File: config.mk
export PLATFORM = asap7
export DESIGN_NAME = led7_scan_ctrl
export DESIGN_NICKNAME = d
export VERILOG_FILES = /design/src/rtl/led7_pkg.sv /design/src/rtl/led7_scan_ctrl_blink.sv /design/src/rtl/led7_scan_ctrl.sv
export SDC_FILE = /design/constraint.sdc
export NUM_CORES = 1
export LEC_CHECK = 0
export BUFFER_PORTS_ARGS = -buffer_cell BUFx2_ASAP7_75t_R
export CORE_ASPECT_RATIO = 2
export CORE_MARGIN = 3
export CORE_UTILIZATION = 60
export CORNER = BC
export DETAILED_ROUTE_END_ITERATION = 6
export GPL_ROUTABILITY_DRIVEN = 0
export PLACE_DENSITY = 0.83
export SLEW_MARGIN = 20
export SYNTH_ARGS = -nofsm -noshare
export SYNTH_HDL_FRONTEND = slang
export SYNTH_HIERARCHICAL = 1
export SYNTH_MINIMUM_KEEP_SIZE = 0
export SYNTH_SLANG_ARGS = --single-unit
export TNS_END_PERCENT = 20
File: constraint.sdc
# times in ps, capacitances in fF
create_clock -name clk -period 390 [get_ports clk]
set_input_delay 78 -clock clk [delete_from_list [all_inputs] [get_ports clk]]
set_output_delay 78 -clock clk [all_outputs]
set_load 5 [all_outputs]
File: src/rtl/led7_pkg.sv
// Shared constants, scan state type and a width helper for the 7-segment scan controller.
package led7_pkg;

    localparam logic [3:0] CODE_BLANK = 4'hF;
    localparam logic [3:0] CODE_DASH  = 4'hA;

    typedef enum logic [0:0] {
        ST_BLANK = 1'b0,
        ST_SHOW  = 1'b1
    } scan_state_e;

    // Ceiling log2, never below 1 so a counter always has at least one bit.
    function automatic int unsigned clog2(input int unsigned value);
        int unsigned r;
        r = 0;
        while ((64'd1 << r) < 64'(value)) begin
            r = r + 1;
        end
        return (r == 0) ? 1 : r;
    endfunction

endpackage

File: src/rtl/led7_scan_ctrl_blink.sv
// Blink phase generator: toggles the phase every BLINK_FRAMES frame wraps.
module led7_blink_gen
    import led7_pkg::*;
#(
    parameter int unsigned BLINK_FRAMES = 62
) (
    input  logic clk,
    input  logic rst_n,
    input  logic wrap_i,
    // Next-state phase, so the parent can register outputs on the wrap edge itself.
    output logic blink_phase_next_o
);

    localparam int unsigned FrW = clog2(BLINK_FRAMES);

    logic [FrW-1:0] fr_q, fr_d;
    logic           phase_q, phase_d;

    // Count wraps; clear on the last frame of a phase and flip the phase.
    always_comb begin
        fr_d    = fr_q;
        phase_d = phase_q;
        if (wrap_i) begin
            if (fr_q == FrW'(BLINK_FRAMES - 1)) begin
                fr_d    = '0;
                phase_d = ~phase_q;
            end else begin
                fr_d = fr_q + FrW'(1);
            end
        end
    end

    // Frame counter and phase registers.
    always_ff @(posedge clk or negedge rst_n) begin
        if (!rst_n) begin
            fr_q    <= '0;
            phase_q <= 1'b0;
        end else begin
            fr_q    <= fr_d;
            phase_q <= phase_d;
        end
    end

    assign blink_phase_next_o = phase_d;

endmodule

File: src/rtl/led7_scan_ctrl.sv
// Time-multiplexed scan controller for a common-anode 7-segment bank with anti-ghost gaps,
// tear-free snapshot loading and per-digit blinking.
module led7_scan_ctrl
    import led7_pkg::*;
#(
    parameter int unsigned NUM_DIGITS   = 8,
    parameter int unsigned DWELL_CYC    = 50000,
    parameter int unsigned GAP_CYC      = 500,
    parameter int unsigned BLINK_FRAMES = 62
) (
    input  logic                    clk,
    input  logic                    rst_n,
    input  logic                    en_i,
    input  logic                    load_i,
    input  logic [4*NUM_DIGITS-1:0] digits_i,
    input  logic [NUM_DIGITS-1:0]   blink_mask_i,
    output logic [3:0]              code_o,
    output logic [NUM_DIGITS-1:0]   an_n_o,
    output logic [2:0]              digit_idx_o,
    output logic                    frame_done_o
);

    localparam int unsigned CntMax = (DWELL_CYC > GAP_CYC) ? DWELL_CYC : GAP_CYC;
    localparam int unsigned CntW   = clog2(CntMax);
    localparam int unsigned DataW  = 4 * NUM_DIGITS;

    scan_state_e            st_q, st_d;
    logic [2:0]             idx_q, idx_d;
    logic [CntW-1:0]        cnt_q, cnt_d;
    logic [DataW-1:0]       snap_q, snap_d;
    logic [DataW-1:0]       pend_q, pend_d;
    logic                   pflag_q, pflag_d;
    logic                   wrap;
    logic                   blink_phase_d;

    logic [3:0]             cur_code;
    logic                   cur_mask;
    logic                   lit;
    logic [3:0]             code_d;
    logic [NUM_DIGITS-1:0]  an_n_d;

    led7_blink_gen #(
        .BLINK_FRAMES (BLINK_FRAMES)
    ) u_blink (
        .clk                (clk),
        .rst_n              (rst_n),
        .wrap_i             (wrap),
        .blink_phase_next_o (blink_phase_d)
    );

    // Scan sequencer: gap, dwell, advance digit; disabling parks at the start of digit 0.
    always_comb begin
        st_d  = st_q;
        idx_d = idx_q;
        cnt_d = cnt_q;
        wrap  = 1'b0;
        if (!en_i) begin
            st_d  = ST_BLANK;
            idx_d = '0;
            cnt_d = '0;
        end else begin
            unique case (st_q)
                ST_BLANK: begin
                    if (cnt_q == CntW'(GAP_CYC - 1)) begin
                        st_d  = ST_SHOW;
                        cnt_d = '0;
                    end else begin
                        cnt_d = cnt_q + CntW'(1);
                    end
                end
                ST_SHOW: begin
                    if (cnt_q == CntW'(DWELL_CYC - 1)) begin
                        st_d  = ST_BLANK;
                        cnt_d = '0;
                        if (idx_q == 3'(NUM_DIGITS - 1)) begin
                            idx_d = '0;
                            wrap  = 1'b1;
                        end else begin
                            idx_d = idx_q + 3'd1;
                        end
                    end else begin
                        cnt_d = cnt_q + CntW'(1);
                    end
                end
            endcase
        end
    end

    // Double-buffered load: the displayed snapshot only changes at a frame wrap.
    always_comb begin
        snap_d  = snap_q;
        pend_d  = pend_q;
        pflag_d = pflag_q;
        if (wrap) begin
            // A load landing on the wrap edge is newer than anything pending.
            if (load_i) begin
                snap_d = digits_i;
                pend_d = digits_i;
            end else if (pflag_q) begin
                snap_d = pend_q;
            end
            pflag_d = 1'b0;
        end else if (load_i) begin
            pend_d  = digits_i;
            pflag_d = 1'b1;
        end
    end

    // Output decode from next-state values so outputs move on the transition edge.
    always_comb begin
        cur_code = CODE_BLANK;
        cur_mask = 1'b0;
        for (int k = 0; k < NUM_DIGITS; k++) begin
            if (idx_d == 3'(k)) begin
                cur_code = snap_d[4*k +: 4];
                cur_mask = blink_mask_i[k];
            end
        end
        code_d = (blink_phase_d && cur_mask) ? CODE_BLANK : cur_code;
        // A blank code keeps its anode dark, covering both blinking and unloaded digits.
        lit    = (st_d == ST_SHOW) && (code_d != CODE_BLANK);
        an_n_d = '1;
        for (int k = 0; k < NUM_DIGITS; k++) begin
            if (lit && (idx_d == 3'(k))) begin
                an_n_d[k] = 1'b0;
            end
        end
    end

    // State and registered outputs.
    always_ff @(posedge clk or negedge rst_n) begin
        if (!rst_n) begin
            st_q         <= ST_BLANK;
            idx_q        <= '0;
            cnt_q        <= '0;
            snap_q       <= '1;
            pend_q       <= '1;
            pflag_q      <= 1'b0;
            code_o       <= CODE_BLANK;
            an_n_o       <= '1;
            digit_idx_o  <= '0;
            frame_done_o <= 1'b0;
        end else begin
            st_q         <= st_d;
            idx_q        <= idx_d;
            cnt_q        <= cnt_d;
            snap_q       <= snap_d;
            pend_q       <= pend_d;
            pflag_q      <= pflag_d;
            code_o       <= code_d;
            an_n_o       <= an_n_d;
            digit_idx_o  <= idx_d;
            frame_done_o <= wrap;
        end
    end

endmodule
# After elaboration in Yosys (flattened, before gate mapping)
# Cells that the tools add are included.
[op_classes] mux=49 order_cmp=0 reduce_logical=12 n_eq_ne=12 multipliers=0 n_addsub=3 n_bitwise=2 n_shift=0 div=0
[ops] cell="2-to-1 mux 32 bit" n=3
[ops] cell="2-to-1 mux 16 bit" n=3
[ops] cell="2-to-1 mux 4 bit" n=9
[ops] cell="case mux 16 bit (2 select lines)" n=1
[ops] cell="2-to-1 mux 1 bit" n=27
[ops] cell="adder 16 x 1 -> 16 bit (second input constant)" n=1
[ops] cell="equality test 16 bit (second input constant)" n=1
[ops] cell="equality test 16 x 9 -> 1 bit (second input constant)" n=1
[ops] cell="equality test 3 bit (second input constant)" n=5
[ops] cell="2-to-1 mux 3 bit" n=4
[ops] cell="logical AND 1 bit" n=10
[ops] cell="adder 6 x 1 -> 6 bit (second input constant)" n=1
[ops] cell="equality test 3 x 2 -> 1 bit (second input constant)" n=2
[ops] cell="equality test 6 bit (second input constant)" n=1
[ops] cell="2-to-1 mux 6 bit" n=1
[ops] cell="inequality test 4 bit (second input constant)" n=1
[ops] cell="adder 3 x 1 -> 3 bit (second input constant)" n=1
[ops] cell="equality test 3 x 1 -> 1 bit (second input constant)" n=1
[ops] cell="logical NOT 3 bit" n=1
[ops] cell="NOT 1 bit" n=2
[ops] cell="case mux 1 bit (2 select lines)" n=1
[ops] cell="nonzero test 2 bit" n=1
[totals] ram_bits=0 latch_bits=0 mem_bits_ro=0 regBits=105 output_inout_bits=16 n_memories=0

# Longest topological paths before layout
# Gate-level depths: netlist of run 1.
[depth] depth_word=20 depth_mapped=14 mapped_depth_nobuf=12

# Hierarchy
# The synthesis of run 1 kept the hierarchy.
[modules_own_cells] module="led7_scan_ctrl" area_each_um2=76.020 n_inst=1 cells_each=488 seq_area_each_um2=37.150
[modules_own_cells] module="led7_blink_gen" area_each_um2=5.234 n_inst=1 cells_each=35 seq_area_each_um2=2.654

# Least setup slack after synthesis of run 1
# OpenSTA, ideal clock, no wires.
[synth_timing] kind="input to register" start="in en_i" end="reg an_n_o[0]" required_ps=374.5 setup_time_ps=15.5 path_stages=13 setup_slack_ps=13.0 path_buffers=2 t_arrival_ps=361.5 path_cell_list="BUFx2 AND4x1 AND3x1 INVx1 OR3x1 OR3x2 XOR2x2 OA21x2 OA21x2 AOI221x1 OR4x1 BUFx6f NAND3x1"
[synth_lines] element="from (decl)" line="led7_scan_ctrl.sv:13" source="input logic en_i,"
[synth_lines] element="2-to-1 mux 1 bit" line="led7_scan_ctrl.sv:57" source="if (!en_i) begin"
[synth_lines] element="via wrap" line="led7_scan_ctrl.sv:33" source="logic wrap;"
[synth_lines] element="2-to-1 mux 1 bit" line="led7_scan_ctrl_blink.sv:23" source="if (wrap_i) begin"
[synth_lines] element="via blink_phase_d" line="led7_scan_ctrl.sv:34" source="logic blink_phase_d;"
[synth_lines] element="logical AND 1 bit" line="led7_scan_ctrl.sv:119" source="code_d = (blink_phase_d && cur_mask) ? CODE_BLANK : cur_code;"
[synth_lines] element="2-to-1 mux 4 bit" line="led7_scan_ctrl.sv:119"
[synth_lines] element="inequality test 4 bit" line="led7_scan_ctrl.sv:121" source="lit = (st_d == ST_SHOW) && (code_d != CODE_BLANK);"
[synth_lines] element="logical AND 1 bit" line="led7_scan_ctrl.sv:121"
[synth_lines] element="logical AND 1 bit" line="led7_scan_ctrl.sv:124" source="if (lit && (idx_d == 3'(k))) begin"
[synth_lines] element="2-to-1 mux 1 bit" line="led7_scan_ctrl.sv:124"
[synth_lines] element="via an_n_d[0]" line="led7_scan_ctrl.sv:40" source="logic [NUM_DIGITS-1:0] an_n_d;"
[synth_lines] element="to (signal assigned)" line="led7_scan_ctrl.sv:151" source="an_n_o <= an_n_d;"
[synth_lines] element="to (decl)" line="led7_scan_ctrl.sv:18" source="output logic [NUM_DIGITS-1:0] an_n_o,"
# The timed path passes the listed nets, and every way through them passes these cells.
# A chain may end at the register's enable or synchronous reset.

# Worst setup path after layout of run 1
[layout_timing] start="reg cnt_q[2]" end="reg an_n_o[7]"
[layout_via] elab_chain_len=19
[layout_lines] element="from (decl)" line="led7_scan_ctrl.sv:29" source="logic [CntW-1:0] cnt_q, cnt_d;"
[layout_lines] element="from (signal assigned)" line="led7_scan_ctrl.sv:146" source="cnt_q <= cnt_d;"
[layout_lines] element="equality test 16 bit" line="led7_scan_ctrl.sv:72" source="if (cnt_q == CntW'(DWELL_CYC - 1)) begin"
[layout_lines] element="2-to-1 mux 3 bit" line="led7_scan_ctrl.sv:72"
[layout_lines] element="2-to-1 mux 3 bit" line="led7_scan_ctrl.sv:62" source="unique case (st_q)"
[layout_lines] element="2-to-1 mux 3 bit" line="led7_scan_ctrl.sv:57"
[layout_lines] element="logical NOT 3 bit" line="led7_scan_ctrl.sv:114" source="if (idx_d == 3'(k)) begin"
[layout_lines] element="2-to-1 mux 1 bit (8 in a row)" line="led7_scan_ctrl.sv:114"
[layout_lines] element="logical AND 1 bit" line="led7_scan_ctrl.sv:119"
[layout_lines] element="2-to-1 mux 4 bit" line="led7_scan_ctrl.sv:119"
[layout_lines] element="inequality test 4 bit" line="led7_scan_ctrl.sv:121"
[layout_lines] element="logical AND 1 bit" line="led7_scan_ctrl.sv:121"
[layout_lines] element="logical AND 1 bit *" line="led7_scan_ctrl.sv:124"
[layout_lines] element="2-to-1 mux 1 bit *" line="led7_scan_ctrl.sv:124"
[layout_lines] element="via an_n_d[7]" line="led7_scan_ctrl.sv:40"
# Mark *: on every way through the listed nets, which the timed path passes. The rest lies on a longest branch.

==> run_summary.xml, run 1 <==
<?xml version="1.0" encoding="UTF-8"?>
<metrics>
  <group name="sta">
    <metric name="aggregate_negative_setup_slack" unit="ps">0</metric>
    <metric name="pin_slew_with_the_least_headroom_to_its_limit" unit="ps">138</metric>
    <metric name="final-hold-violation-count" unit="">0</metric>
    <metric name="achievable-frequency" unit="GHz">2.62</metric>
    <metric name="min_period_over_period" unit="%">97.9</metric>
    <metric name="timing.final.max_slew_violations" unit="">0</metric>
    <metric name="unrepaired_setup_endpoints_after_global_routing" unit="">false</metric>
    <metric name="setup-violations-final" unit="">0</metric>
    <metric name="final.setup_skew" unit="ps">4.66</metric>
    <metric name="period_needed" unit="ps">382</metric>
    <metric name="timing.slew.headroom" unit="%">56.8</metric>
  </group>
  <group name="cts">
    <metric name="cts.root.buffer_cell" unit="">BUFx4_ASAP7_75t_R</metric>
    <metric name="htree_levels" unit="">3</metric>
    <metric name="post_cts_resize_count" unit="">0</metric>
    <metric name="clk_pin_slew_worst_paths" unit="ps">24</metric>
    <metric name="clk-insertion-delay-late" unit="ps">51</metric>
    <metric name="cts_sinks" unit="">105</metric>
    <metric name="cts_inserted_buffers" unit="">9</metric>
    <metric name="hold_buffers" unit="">0</metric>
    <metric name="tritoncts" unit="">built</metric>
    <metric name="cts_buffer_depth" unit="">2</metric>
    <metric name="post_cts_setup_repair_bufs" unit="">0</metric>
  </group>
  <group name="worst_setup_path">
    <metric name="timing.critical_path.required" unit="ps">426</metric>
    <metric name="path_class" unit="">reg2reg</metric>
    <metric name="cp_max_fanout" unit="">8</metric>
    <metric name="critPathLaunchType" unit="">flop</metric>
    <metric name="worstSetupEndpointType" unit="">flop</metric>
    <metric name="worstPathArrival" unit="ps">417</metric>
  </group>
  <group name="logic_synthesis">
    <metric name="synth_sequential_area_ratio" unit="%">49.0</metric>
    <metric name="synthesis.instances" unit="">523</metric>
    <metric name="yosysTopAreaCellShare" unit="%">49.0</metric>
    <metric name="post_synth_fa_ha_maj_area_fraction" unit="%">0</metric>
    <metric name="synthSimpleGateAreaFrac" unit="%">20.9</metric>
    <metric name="synth.largest_area_cell" unit="">DFFASRHQNx1_ASAP7_75t_R</metric>
    <metric name="area_fraction_in_compound_gates_after_synthesis" unit="%">21.7</metric>
    <metric name="netlist_area" unit="sq um">81.3</metric>
    <metric name="postSynth.asyncResetShare" unit="%">100</metric>
    <metric name="postSynthRegisterBits" unit="">105</metric>
    <metric name="synth_area_per_cell" unit="sq um">0.155</metric>
    <metric name="synth.area.top_cells" unit="">DFFASRHQNx1_ASAP7_75t_R, NAND2x1_ASAP7_75t_R, OA21x2_ASAP7_75t_R</metric>
    <metric name="synthFlopType" unit="">DFFASRHQNx1_ASAP7_75t_R</metric>
    <metric name="netlist_top_cells_count" unit="">DFFASRHQNx1_ASAP7_75t_R, INVx1_ASAP7_75t_R, NAND2x1_ASAP7_75t_R</metric>
    <metric name="yosys.cell_count.top_type" unit="">DFFASRHQNx1_ASAP7_75t_R</metric>
    <metric name="dominant_combinational_cell_family_by_area_after_synthesis" unit="">compound AO/OA/AOI/OAI gates</metric>
    <metric name="area_share_of_xor_xnor_cells_in_the_synthesized_design" unit="%">1.58</metric>
    <metric name="unique_cell_type_count_in_the_yosys_netlist" unit="">39</metric>
    <metric name="yosysWarningCount" unit="">33</metric>
  </group>
  <group name="power">
    <metric name="fin_total_pwr" unit="W">0.000644</metric>
    <metric name="power.net_switching" unit="W">0.000209</metric>
    <metric name="switching_share" unit="%">32.5</metric>
    <metric name="power_density" unit="nW/um^2">6760</metric>
    <metric name="seqPwrFrac" unit="%">51.3</metric>
    <metric name="power_frac_clock" unit="%">35.3</metric>
    <metric name="p_int" unit="W">0.000435</metric>
    <metric name="leakagePower" unit="nW">49.5</metric>
    <metric name="p_comb_share" unit="%">13.3</metric>
    <metric name="power.ir.vdd_worst" unit="mV">2.16</metric>
  </group>
  <group name="drt">
    <metric name="drcViolationCount" unit="">0</metric>
    <metric name="routed-wl-m4" unit="um">165</metric>
    <metric name="routed_via_density" unit="">6.84</metric>
    <metric name="route.m3.wl" unit="mm">1.07</metric>
    <metric name="first_pass_iters" unit="">4</metric>
    <metric name="dr_total_vias" unit="">5573</metric>
    <metric name="detail_route.iter0.violations" unit="">165</metric>
    <metric name="postRouteAntennaNets" unit="">0</metric>
    <metric name="wirelength_m2" unit="um">454</metric>
    <metric name="wl_per_cell" unit="um">2.22</metric>
    <metric name="finalWirelength" unit="mm">1.81</metric>
  </group>
  <group name="floorplan">
    <metric name="initial_utilization" unit="%">61.5</metric>
    <metric name="floorplan.die.height" unit="um">22.5</metric>
    <metric name="core_region_area" unit="sq um">132</metric>
    <metric name="placement_rows" unit="">60</metric>
    <metric name="io_pins" unit="">60</metric>
    <metric name="die-area" unit="sq um">320</metric>
    <metric name="die-width" unit="um">14.2</metric>
  </group>
  <group name="global_routing">
    <metric name="grt_max_degree" unit="">49</metric>
    <metric name="grt_pass1_vias" unit="">5349</metric>
    <metric name="grt_pass1_wl" unit="mm">2.78</metric>
    <metric name="total_routing_usage_gr" unit="%">6.83</metric>
    <metric name="overflow_after_grt" unit="">0</metric>
  </group>
  <group name="placed_design">
    <metric name="detailedPlacementHpwl" unit="mm">1.48</metric>
    <metric name="place.detailed.instances" unit="">799</metric>
    <metric name="buffer_ports.inserted" unit="">59</metric>
    <metric name="place_area" unit="sq um">93.4</metric>
  </group>
  <group name="final_layout">
    <metric name="drive_above_1_share" unit="%">28.9</metric>
    <metric name="finalNetCount" unit="">734</metric>
    <metric name="diodes" unit="">0</metric>
    <metric name="finalInstanceArea" unit="sq um">95.3</metric>
    <metric name="filler_free_cell_count_of_the_finished_design" unit="">815</metric>
    <metric name="area_growth" unit="%">17.3</metric>
  </group>
  <group name="run">
    <metric name="drv.max_cap_violation_count" unit="">0</metric>
  </group>
  <group name="status">
    <metric name="outcome" unit="">completed</metric>
  </group>
  <group name="worst_hold_path">
    <metric name="worstHoldPathType" unit="">reg2reg</metric>
  </group>
</metrics>
## power by group through the flow
stage / clock network (W) / registers [W] / logic (W)
6_report: 0.000228 / 0.000331 / 0.0000859
5_1_grt: 0.000237 / 0.000332 / 0.0000900
4_1_cts: 0.000227 / 0.000331 / 0.0000853
3_5_place_dp: 0 / 0.000341 / 0.0000850
3_3_place_gp: 0 / 0.000340 / 0.0000841
2_1_floorplan: 0 / 0.000340 / 0.0000552
## metal layers
layer  vias to the layer above  global-route usage, %  part of all wire, %
M1                        2044                      -                    -
M2                        3089                   10.8                   25
M3                         370                   16.6                   59
M4                          70                   1.93                  9.1
M5                           0                   3.33                  6.6
M6                           0                      0                    0
M7                           -                      0                    0
## cells in the final DEF, fill, tap and decap left out, types with 2 or more instances in the layout
master                   netlist  final
DFFASRHQNx1_ASAP7_75t_R      105    105
TIEHIx1_ASAP7_75t_R            2    105
BUFx2_ASAP7_75t_R             27     58
INVx1_ASAP7_75t_R             57     57
NAND2x1_ASAP7_75t_R           54     54
OA21x2_ASAP7_75t_R            37     37
OAI21x1_ASAP7_75t_R           32     32
BUFx3_ASAP7_75t_R              3     26
AND3x1_ASAP7_75t_R            18     18
OR3x1_ASAP7_75t_R             18     18
OAI22x1_ASAP7_75t_R           18     18
AO21x1_ASAP7_75t_R            18     18
AND2x2_ASAP7_75t_R            17     17
OR4x1_ASAP7_75t_R             12     12
AND4x1_ASAP7_75t_R            12     12
OR2x2_ASAP7_75t_R             11     11
OA22x2_ASAP7_75t_R            10     10
BUFx4_ASAP7_75t_R              0      9
NAND3x1_ASAP7_75t_R            8      8
NOR2x1_ASAP7_75t_R             6      6
AND5x1_ASAP7_75t_R             5      5
AOI21x1_ASAP7_75t_R            5      5
NOR3x1_ASAP7_75t_R             4      4
AO22x1_ASAP7_75t_R             4      4
XNOR2x2_ASAP7_75t_R            4      4
AOI221x1_ASAP7_75t_R           4      4
XOR2x2_ASAP7_75t_R             4      4
BUFx6f_ASAP7_75t_R             5      4
OR5x1_ASAP7_75t_R              3      3
OA211x2_ASAP7_75t_R            3      3
OA31x2_ASAP7_75t_R             3      3
AO222x2_ASAP7_75t_R            3      3
AO221x1_ASAP7_75t_R            3      3
INVx5_ASAP7_75t_R              0      3
AO32x1_ASAP7_75t_R             2      2
## through the flow
| step | hold WS [ps] | util (%) | worst slack [ps] |
|---|---|---|---|
| after global placement | 36.2 | 70.7 | 20.2 |
| after detailed placement | 36.2 | 70.7 | 15.3 |
| after global routing | 36.0 | 72.1 | 2.65 |
| after floorplan | 34.8 | - | 13.0 |
| after CTS | 36.8 | 72.1 | 13.6 |
| final | 37.0 | 72.1 | 8.32 |
## worst max-delay path: stages (launching register included)
cell and delay [ps]:
DFFASRHQNx1_ASAP7_75t_R 54, OR4x1_ASAP7_75t_R 44, OR3x1_ASAP7_75t_R 33, OR4x1_ASAP7_75t_R 47, AND4x2_ASAP7_75t_R 31, AO222x2_ASAP7_75t_R 33, OR3x1_ASAP7_75t_R 22, AOI221x1_ASAP7_75t_R 17
NOR3x1_ASAP7_75t_R 14, OR4x1_ASAP7_75t_R 25, BUFx3_ASAP7_75t_R 23, NAND3x1_ASAP7_75t_R 18
## state kept, by name, summed over array words and instances (netlist names)
| name | flops |
|---|---|
| idx_q | 3 |
| u_blink/phase_q | 1 |
| an_n_o | 8 |
| cnt_q | 16 |
| frame_done_o | 1 |
| pflag_q | 1 |
| u_blink/fr_q | 6 |
| code_o | 4 |
| snap_q | 32 |
| st_q | 1 |
| pend_q | 32 |
## cell type report
| cell class | instances | area (sq um) |
|---|---|---|
| flip-flops and latches | 105 | 39.8 |
| fillers | 665 | 36.8 |
| multi-input cells | 324 | 35.9 |
| repair buffers | 88 | 7.09 |
| tie cells | 105 | 4.59 |
| well taps | 120 | 3.50 |
| inverters | 57 | 2.49 |
| clock buffers | 10 | 1.09 |
| clock inverters | 6 | 0.816 |
## path summary, 6_finish.rpt
check,start,endpoint,slack (ps),cells past startpoint
setup / recovery,cnt_q[2]$_DFF_PN0_,an_n_o[7]$_DFF_PN1_,8,11
hold / removal,snap_q[31]$_DFF_PN1_,snap_q[31]$_DFF_PN1_,37,1
setup reg to reg,cnt_q[2]$_DFF_PN0_,an_n_o[7]$_DFF_PN1_,8,11
min in group asynchronous,rst_n,pend_q[20]$_DFFE_PN1P_,56,1
max in group asynchronous,rst_n,pend_q[3]$_DFFE_PN1P_,246,2
hold reg to reg,snap_q[31]$_DFF_PN1_,snap_q[31]$_DFF_PN1_,37,1
## cells by family after synthesis
| family | count (synthesis) |
|---|---|
| and+or+nand+nor | 172 |
| xor gates and xnor gates | 8 |
| DFF | 105 |
| buffers and inverters | 92 |
| other | 2 |
| AOI/OAI and AO/OA | 144 |
Power figures use the tool's default switching activity.
==> run 2, diff against run 1 <==
--- a/config.mk
+++ b/config.mk
@@ -7,7 +7,7 @@
 export LEC_CHECK = 0
 export BUFFER_PORTS_ARGS = -buffer_cell BUFx2_ASAP7_75t_R
 export CORE_ASPECT_RATIO = 2
-export CORE_MARGIN = 3
+export CORE_MARGIN = 1
 export CORE_UTILIZATION = 60
 export CORNER = BC
 export DETAILED_ROUTE_END_ITERATION = 6
==> run_summary.xml, run 2 (same netlist as run 1, synthesis figures left out) <==
<?xml version="1.0" encoding="UTF-8"?>
<metrics>
  <group name="worst_setup_path">
    <metric name="cp.buffers_inverters" unit="">2</metric>
    <metric name="timing.critical_path.required" unit="ps">427</metric>
    <metric name="path_class" unit="">reg2reg</metric>
    <metric name="critPathLaunchType" unit="">flop</metric>
    <metric name="critical-path-top-delay-family" unit="">simple AND/OR/NAND/NOR gates</metric>
    <metric name="crit_path_top_delay_cell" unit="">DFFASRHQNx1_ASAP7_75t_R</metric>
    <metric name="worstPathArrival" unit="ps">417</metric>
    <metric name="worstSetupEndpointType" unit="">flop</metric>
    <metric name="cp_max_fanout" unit="">9</metric>
    <metric name="cell_breakdown_of_the_critical_path" unit="">OR4x1 -&gt; OR3x1 -&gt; OR4x1 -&gt; AND5x2 -&gt; INVx1 -&gt; OA21x2 -&gt; OA21x2 -&gt; AOI221x1 -&gt; OR4x1 -&gt; BUFx3 -&gt; NAND3x1</metric>
    <metric name="cp_common_cell" unit="">OR4x1_ASAP7_75t_R</metric>
    <metric name="max_stage_delay" unit="ps">55</metric>
  </group>
  <group name="cts">
    <metric name="post_cts_resize_count" unit="">0</metric>
    <metric name="cts_inserted_buffers" unit="">9</metric>
    <metric name="htree_levels" unit="">3</metric>
    <metric name="hold_buffers" unit="">0</metric>
    <metric name="cts_sinks" unit="">105</metric>
    <metric name="post_cts_setup_repair_bufs" unit="">0</metric>
    <metric name="cts_buffer_depth" unit="">2</metric>
    <metric name="tritoncts" unit="">built</metric>
    <metric name="cts.root.buffer_cell" unit="">BUFx4_ASAP7_75t_R</metric>
    <metric name="clk_pin_slew_worst_paths" unit="ps">24</metric>
    <metric name="clk-insertion-delay-late" unit="ps">51</metric>
  </group>
  <group name="placed_design">
    <metric name="detailedPlacementHpwl" unit="mm">1.32</metric>
    <metric name="buffer_ports.inserted" unit="">59</metric>
    <metric name="place.detailed.instances" unit="">798</metric>
  </group>
  <group name="sta">
    <metric name="setup-violations-final" unit="">0</metric>
    <metric name="timing.slew.headroom" unit="%">46.5</metric>
    <metric name="aggregate_negative_setup_slack" unit="ps">0</metric>
    <metric name="period_needed" unit="ps">380</metric>
    <metric name="timing.hold.ws" unit="ps">36.7</metric>
    <metric name="min_period_over_period" unit="%">97.4</metric>
    <metric name="achievable-frequency" unit="GHz">2.63</metric>
    <metric name="final-hold-violation-count" unit="">0</metric>
    <metric name="final.setup_skew" unit="ps">5.17</metric>
    <metric name="timing.final.max_slew_violations" unit="">0</metric>
    <metric name="pin_slew_with_the_least_headroom_to_its_limit" unit="ps">171</metric>
    <metric name="unrepaired_setup_endpoints_after_global_routing" unit="">false</metric>
  </group>
  <group name="final_layout">
    <metric name="mostFrequentLayoutCells" unit="">DFFASRHQNx1_ASAP7_75t_R, TIEHIx1_ASAP7_75t_R, BUFx2_ASAP7_75t_R, INVx1_ASAP7_75t_R, NAND2x1_ASAP7_75t_R</metric>
    <metric name="filler_free_cell_count_of_the_finished_design" unit="">814</metric>
    <metric name="drive_above_1_share" unit="%">28.8</metric>
    <metric name="diodes" unit="">0</metric>
    <metric name="fillCellCount" unit="">683</metric>
    <metric name="finish.utilization" unit="%">72.1</metric>
    <metric name="finalNetCount" unit="">733</metric>
    <metric name="reg.largest.list" unit="">pend_q (32), snap_q (32), cnt_q (16)</metric>
    <metric name="area_growth" unit="%">17.2</metric>
  </group>
  <group name="floorplan">
    <metric name="placement_rows" unit="">60</metric>
    <metric name="die-width" unit="um">10.2</metric>
    <metric name="initial_utilization" unit="%">61.5</metric>
    <metric name="die-area" unit="sq um">189</metric>
    <metric name="core_region_area" unit="sq um">132</metric>
    <metric name="floorplan.die.height" unit="um">18.5</metric>
    <metric name="io_pins" unit="">60</metric>
  </group>
  <group name="global_routing">
    <metric name="grt_pass1_vias" unit="">5498</metric>
    <metric name="grt_pass1_wl" unit="mm">2.66</metric>
    <metric name="overflow_after_grt" unit="">0</metric>
    <metric name="total_routing_usage_gr" unit="%">11.2</metric>
    <metric name="grt_max_degree" unit="">50</metric>
  </group>
  <group name="power">
    <metric name="fin_total_pwr" unit="W">0.000644</metric>
    <metric name="power_frac_clock" unit="%">35.3</metric>
    <metric name="power.ir.vdd_worst" unit="mV">2.98</metric>
    <metric name="p_comb_share" unit="%">13.3</metric>
    <metric name="power_density" unit="nW/um^2">6760</metric>
    <metric name="power.net_switching" unit="W">0.000209</metric>
    <metric name="leakagePower" unit="nW">49.4</metric>
    <metric name="seqPwrFrac" unit="%">51.4</metric>
    <metric name="p_int" unit="W">0.000435</metric>
    <metric name="switching_share" unit="%">32.5</metric>
  </group>
  <group name="drt">
    <metric name="routed_via_density" unit="">6.84</metric>
    <metric name="drcViolationCount" unit="">0</metric>
    <metric name="postRouteAntennaNets" unit="">0</metric>
    <metric name="finalWirelength" unit="mm">1.66</metric>
    <metric name="detail_route.iter0.violations" unit="">145</metric>
    <metric name="dr_total_vias" unit="">5564</metric>
    <metric name="first_pass_iters" unit="">3</metric>
    <metric name="wl_per_cell" unit="um">2.04</metric>
  </group>
  <group name="run">
    <metric name="drv.max_cap_violation_count" unit="">0</metric>
  </group>
  <group name="status">
    <metric name="outcome" unit="">completed</metric>
  </group>
  <group name="worst_hold_path">
    <metric name="worstHoldPathType" unit="">reg2reg</metric>
  </group>
</metrics>
==> run 2: per-layer routing <==
layer,track usage [%],wire [um],up-vias
M1,-,-,2042
M2,20.4,452,3104
M3,27.5,1010,360
M4,1.96,128,58
M5,3.69,68,0
M6,0,0,0
M7,0,0,-
==> run 2: power groups by stage <==
stage | combinational, W | clock [W] | sequential [W]
final | 0.0000860 | 0.000227 | 0.000331
after global routing | 0.0000903 | 0.000237 | 0.000332
after CTS | 0.0000853 | 0.000228 | 0.000331
after detailed placement | 0.0000851 | 0 | 0.000341
after global placement | 0.0000842 | 0 | 0.000341
after floorplan | 0.0000552 | 0 | 0.000340
==> run 2: final cells by class <==
class	count	area [sq um]	share of cell area (%)
tie cells	105	4.59	4.82
clock buffers	10	1.09	1.15
clock inverters	6	0.816	0.857
multi-input cells	324	35.9	37.7
inverters	57	2.49	2.62
flip-flops and latches	105	39.8	41.8
repair buffers	87	7.06	7.41
well taps	120	3.50	3.67
==> run 2: stage by stage <==
stage / worst slack [ps] / cell area, sq um
after global placement: 13.9 / 93.4
after floorplan: 13.0 / 85.8
after global routing: 1.95 / 95.3
after detailed placement: 10.1 / 93.4
final: 10.0 / 95.3
after CTS: 13.6 / 95.3
==> run 2: worst paths after layout <==
path / start / to / slack, ps / cells past startpoint
setup / recovery: cnt_q[2]$_DFF_PN0_ / an_n_o[7]$_DFF_PN1_ / 10 / 11
hold / removal: snap_q[25]$_DFF_PN1_ / snap_q[25]$_DFF_PN1_ / 37 / 1
setup reg to reg: cnt_q[2]$_DFF_PN0_ / an_n_o[7]$_DFF_PN1_ / 10 / 11
hold reg to reg: snap_q[25]$_DFF_PN1_ / snap_q[25]$_DFF_PN1_ / 37 / 1
max in group asynchronous: rst_n / snap_q[6]$_DFF_PN1_ / 236 / 2
min in group asynchronous: rst_n / pend_q[19]$_DFFE_PN1P_ / 52 / 1
==> run 3, diff against run 2 <==
--- a/config.mk
+++ b/config.mk
@@ -8,11 +8,11 @@
 export BUFFER_PORTS_ARGS = -buffer_cell BUFx2_ASAP7_75t_R
 export CORE_ASPECT_RATIO = 2
 export CORE_MARGIN = 1
-export CORE_UTILIZATION = 60
+export CORE_UTILIZATION = 50
 export CORNER = BC
 export DETAILED_ROUTE_END_ITERATION = 6
 export GPL_ROUTABILITY_DRIVEN = 0
-export PLACE_DENSITY = 0.83
+export PLACE_DENSITY = 0.7
 export SLEW_MARGIN = 20
 export SYNTH_ARGS = -nofsm -noshare
 export SYNTH_HDL_FRONTEND = slang
==> constraint.sdc (replaced) <==
# times in ps, capacitances in fF
create_clock -name clk -period 370 [get_ports clk]
set_input_delay 74 -clock clk [delete_from_list [all_inputs] [get_ports clk]]
set_output_delay 74 -clock clk [all_outputs]
set_load 5 [all_outputs]
==> run_summary.xml, run 3 (same netlist as run 1, synthesis figures left out) <==
<?xml version="1.0" encoding="UTF-8"?>
<metrics>
  <group name="run">
    <metric name="drv.max_cap_violation_count" unit="">0</metric>
  </group>
  <group name="final_layout">
    <metric name="mostFrequentLayoutCells" unit="">DFFASRHQNx1_ASAP7_75t_R, TIEHIx1_ASAP7_75t_R, BUFx2_ASAP7_75t_R, INVx1_ASAP7_75t_R, NAND2x1_ASAP7_75t_R</metric>
    <metric name="filler_free_cell_count_of_the_finished_design" unit="">839</metric>
    <metric name="drive_above_1_share" unit="%">30.4</metric>
    <metric name="area_growth" unit="%">18.6</metric>
    <metric name="diodes" unit="">0</metric>
    <metric name="reg.largest.list" unit="">pend_q (32), snap_q (32), cnt_q (16)</metric>
    <metric name="finalNetCount" unit="">746</metric>
    <metric name="fillCellCount" unit="">860</metric>
  </group>
  <group name="sta">
    <metric name="final.setup_skew" unit="ps">4.45</metric>
    <metric name="worst_slack" unit="ps">8.14</metric>
    <metric name="aggregate_negative_setup_slack" unit="ps">0</metric>
    <metric name="min_period_over_period" unit="%">97.8</metric>
    <metric name="pin_slew_with_the_least_headroom_to_its_limit" unit="ps">149</metric>
    <metric name="final-hold-violation-count" unit="">0</metric>
    <metric name="achievable-frequency" unit="GHz">2.76</metric>
    <metric name="timing.final.max_slew_violations" unit="">0</metric>
    <metric name="timing.slew.headroom" unit="%">53.4</metric>
    <metric name="setup-violations-final" unit="">0</metric>
    <metric name="period_needed" unit="ps">362</metric>
    <metric name="unrepaired_setup_endpoints_after_global_routing" unit="">false</metric>
  </group>
  <group name="floorplan">
    <metric name="die-area" unit="sq um">221</metric>
    <metric name="initial_utilization" unit="%">50.9</metric>
    <metric name="floorplan.die.height" unit="um">20.0</metric>
    <metric name="io_pins" unit="">60</metric>
    <metric name="core_region_area" unit="sq um">160</metric>
    <metric name="die-width" unit="um">11.0</metric>
    <metric name="placement_rows" unit="">66</metric>
  </group>
  <group name="cts">
    <metric name="cts_sinks" unit="">105</metric>
    <metric name="cts.root.buffer_cell" unit="">BUFx4_ASAP7_75t_R</metric>
    <metric name="cts_inserted_buffers" unit="">9</metric>
    <metric name="clk-insertion-delay-late" unit="ps">51</metric>
    <metric name="post_cts_resize_count" unit="">0</metric>
    <metric name="clk_pin_slew_worst_paths" unit="ps">25</metric>
    <metric name="tritoncts" unit="">built</metric>
    <metric name="post_cts_setup_repair_bufs" unit="">0</metric>
    <metric name="hold_buffers" unit="">0</metric>
    <metric name="cts_buffer_depth" unit="">2</metric>
    <metric name="htree_levels" unit="">3</metric>
  </group>
  <group name="drt">
    <metric name="first_pass_iters" unit="">4</metric>
    <metric name="route.m3.wl" unit="mm">1.05</metric>
    <metric name="wl_per_cell" unit="um">2.02</metric>
    <metric name="routed_via_density" unit="">6.55</metric>
    <metric name="drcViolationCount" unit="">0</metric>
    <metric name="wirelength_m2" unit="um">482</metric>
    <metric name="dr_total_vias" unit="">5493</metric>
    <metric name="finalWirelength" unit="mm">1.69</metric>
    <metric name="postRouteAntennaNets" unit="">0</metric>
    <metric name="routed-wl-m4" unit="um">92</metric>
    <metric name="detail_route.iter0.violations" unit="">149</metric>
  </group>
  <group name="placed_design">
    <metric name="place.detailed.instances" unit="">823</metric>
    <metric name="post-place-ws" unit="ps">8.10</metric>
    <metric name="detailedPlacementHpwl" unit="mm">1.37</metric>
    <metric name="buffer_ports.inserted" unit="">59</metric>
  </group>
  <group name="global_routing">
    <metric name="total_routing_usage_gr" unit="%">9.66</metric>
    <metric name="grt_max_degree" unit="">49</metric>
    <metric name="grt_pass1_wl" unit="mm">2.73</metric>
    <metric name="overflow_after_grt" unit="">0</metric>
    <metric name="grt_pass1_vias" unit="">5463</metric>
  </group>
  <group name="worst_setup_path">
    <metric name="worstPathArrival" unit="ps">397</metric>
    <metric name="timing.critical_path.required" unit="ps">405</metric>
    <metric name="cp-startpoint" unit="">cnt_q[8]$_DFF_PN0_</metric>
    <metric name="path_class" unit="">reg2reg</metric>
    <metric name="cp_max_fanout" unit="">8</metric>
    <metric name="critPathLaunchType" unit="">flop</metric>
    <metric name="rr_startpoint" unit="">cnt_q[8]$_DFF_PN0_</metric>
    <metric name="worstSetupEndpointType" unit="">flop</metric>
  </group>
  <group name="power">
    <metric name="leakagePower" unit="nW">50.9</metric>
    <metric name="power_density" unit="nW/um^2">6830</metric>
    <metric name="power.ir.vdd_worst" unit="mV">2.55</metric>
  </group>
  <group name="worst_hold_path">
    <metric name="worstHoldStart" unit="">digits_i[5]</metric>
    <metric name="worstHoldPathType" unit="">in2reg</metric>
  </group>
  <group name="status">
    <metric name="outcome" unit="">completed</metric>
  </group>
</metrics>
-- run 3: final cells by class --
cell class / count / area (sq um) / share of cell area, %
tie: 105 / 4.59 / 4.77
tap: 132 / 3.85 / 4.00
timing repair buffer: 100 / 8.19 / 8.50
multi-input combinational: 324 / 35.9 / 37.3
clock buffer: 12 / 1.14 / 1.18
clock inverter: 4 / 0.335 / 0.348
inverter: 57 / 2.51 / 2.60
sequential: 105 / 39.8 / 41.3
-- run 3: path summary, 6_finish.rpt --
kind                                          endpoint  slack (ps)  cells after the start
worst max-delay path               an_n_o[7]$_DFF_PN1_           8                     11
worst min-delay path             pend_q[5]$_DFFE_PN1P_          34                      3
worst max register to register     an_n_o[7]$_DFF_PN1_           8                     11
worst min register to register    snap_q[25]$_DFF_PN1_          37                      1
max in group asynchronous        pend_q[1]$_DFFE_PN1P_         248                      2
min in group asynchronous       frame_done_o$_DFF_PN0_          40                      1
-- run 3: through the flow --
stage	instance area [sq um]	utilization [%]	hold slack, ps	power (W)
2_1_floorplan	85.8	-	34.8	0.000417
3_3_place_gp	94.9	59.4	36.2	0.000449
3_5_place_dp	94.9	59.4	36.6	0.000450
4_1_cts	96.3	60.3	32.9	0.000659
5_1_grt	96.3	60.3	31.9	0.000676
6_report	96.3	60.3	33.6	0.000658
-- run 3: per-layer routing --
| layer | GRT usage (%) | vias up | part of all wire, % |
|---|---|---|---|
| M7 | 0 | - | 0 |
| M6 | 0 | 0 | 0 |
| M5 | 3.46 | 0 | 4.2 |
| M4 | 1.57 | 52 | 5.4 |
| M3 | 23.7 | 286 | 62 |
| M2 | 17.4 | 3087 | 28 |
| M1 | - | 2068 | - |
-- run 3: worst max-delay path, cell delays in order (launching register included) --
cell and delay, ps:
DFFASRHQNx1_ASAP7_75t_R 58, OR2x2_ASAP7_75t_R 25, OR5x1_ASAP7_75t_R 41, OR4x1_ASAP7_75t_R 44
AND4x2_ASAP7_75t_R 27, AO222x2_ASAP7_75t_R 31, OR3x1_ASAP7_75t_R 22, AOI221x1_ASAP7_75t_R 17
NOR3x1_ASAP7_75t_R 14, OR4x1_ASAP7_75t_R 28, BUFx6f_ASAP7_75t_R 18, NAND3x1_ASAP7_75t_R 16
-- run 3: power by group --
group	switching [W]	total, W	internal [W]
clock	0.000142	0.000218	0.0000757
sequential	0.00000985	0.000349	0.000339
combinational	0.0000550	0.0000909	0.0000359
total	0.000207	0.000658	0.000450
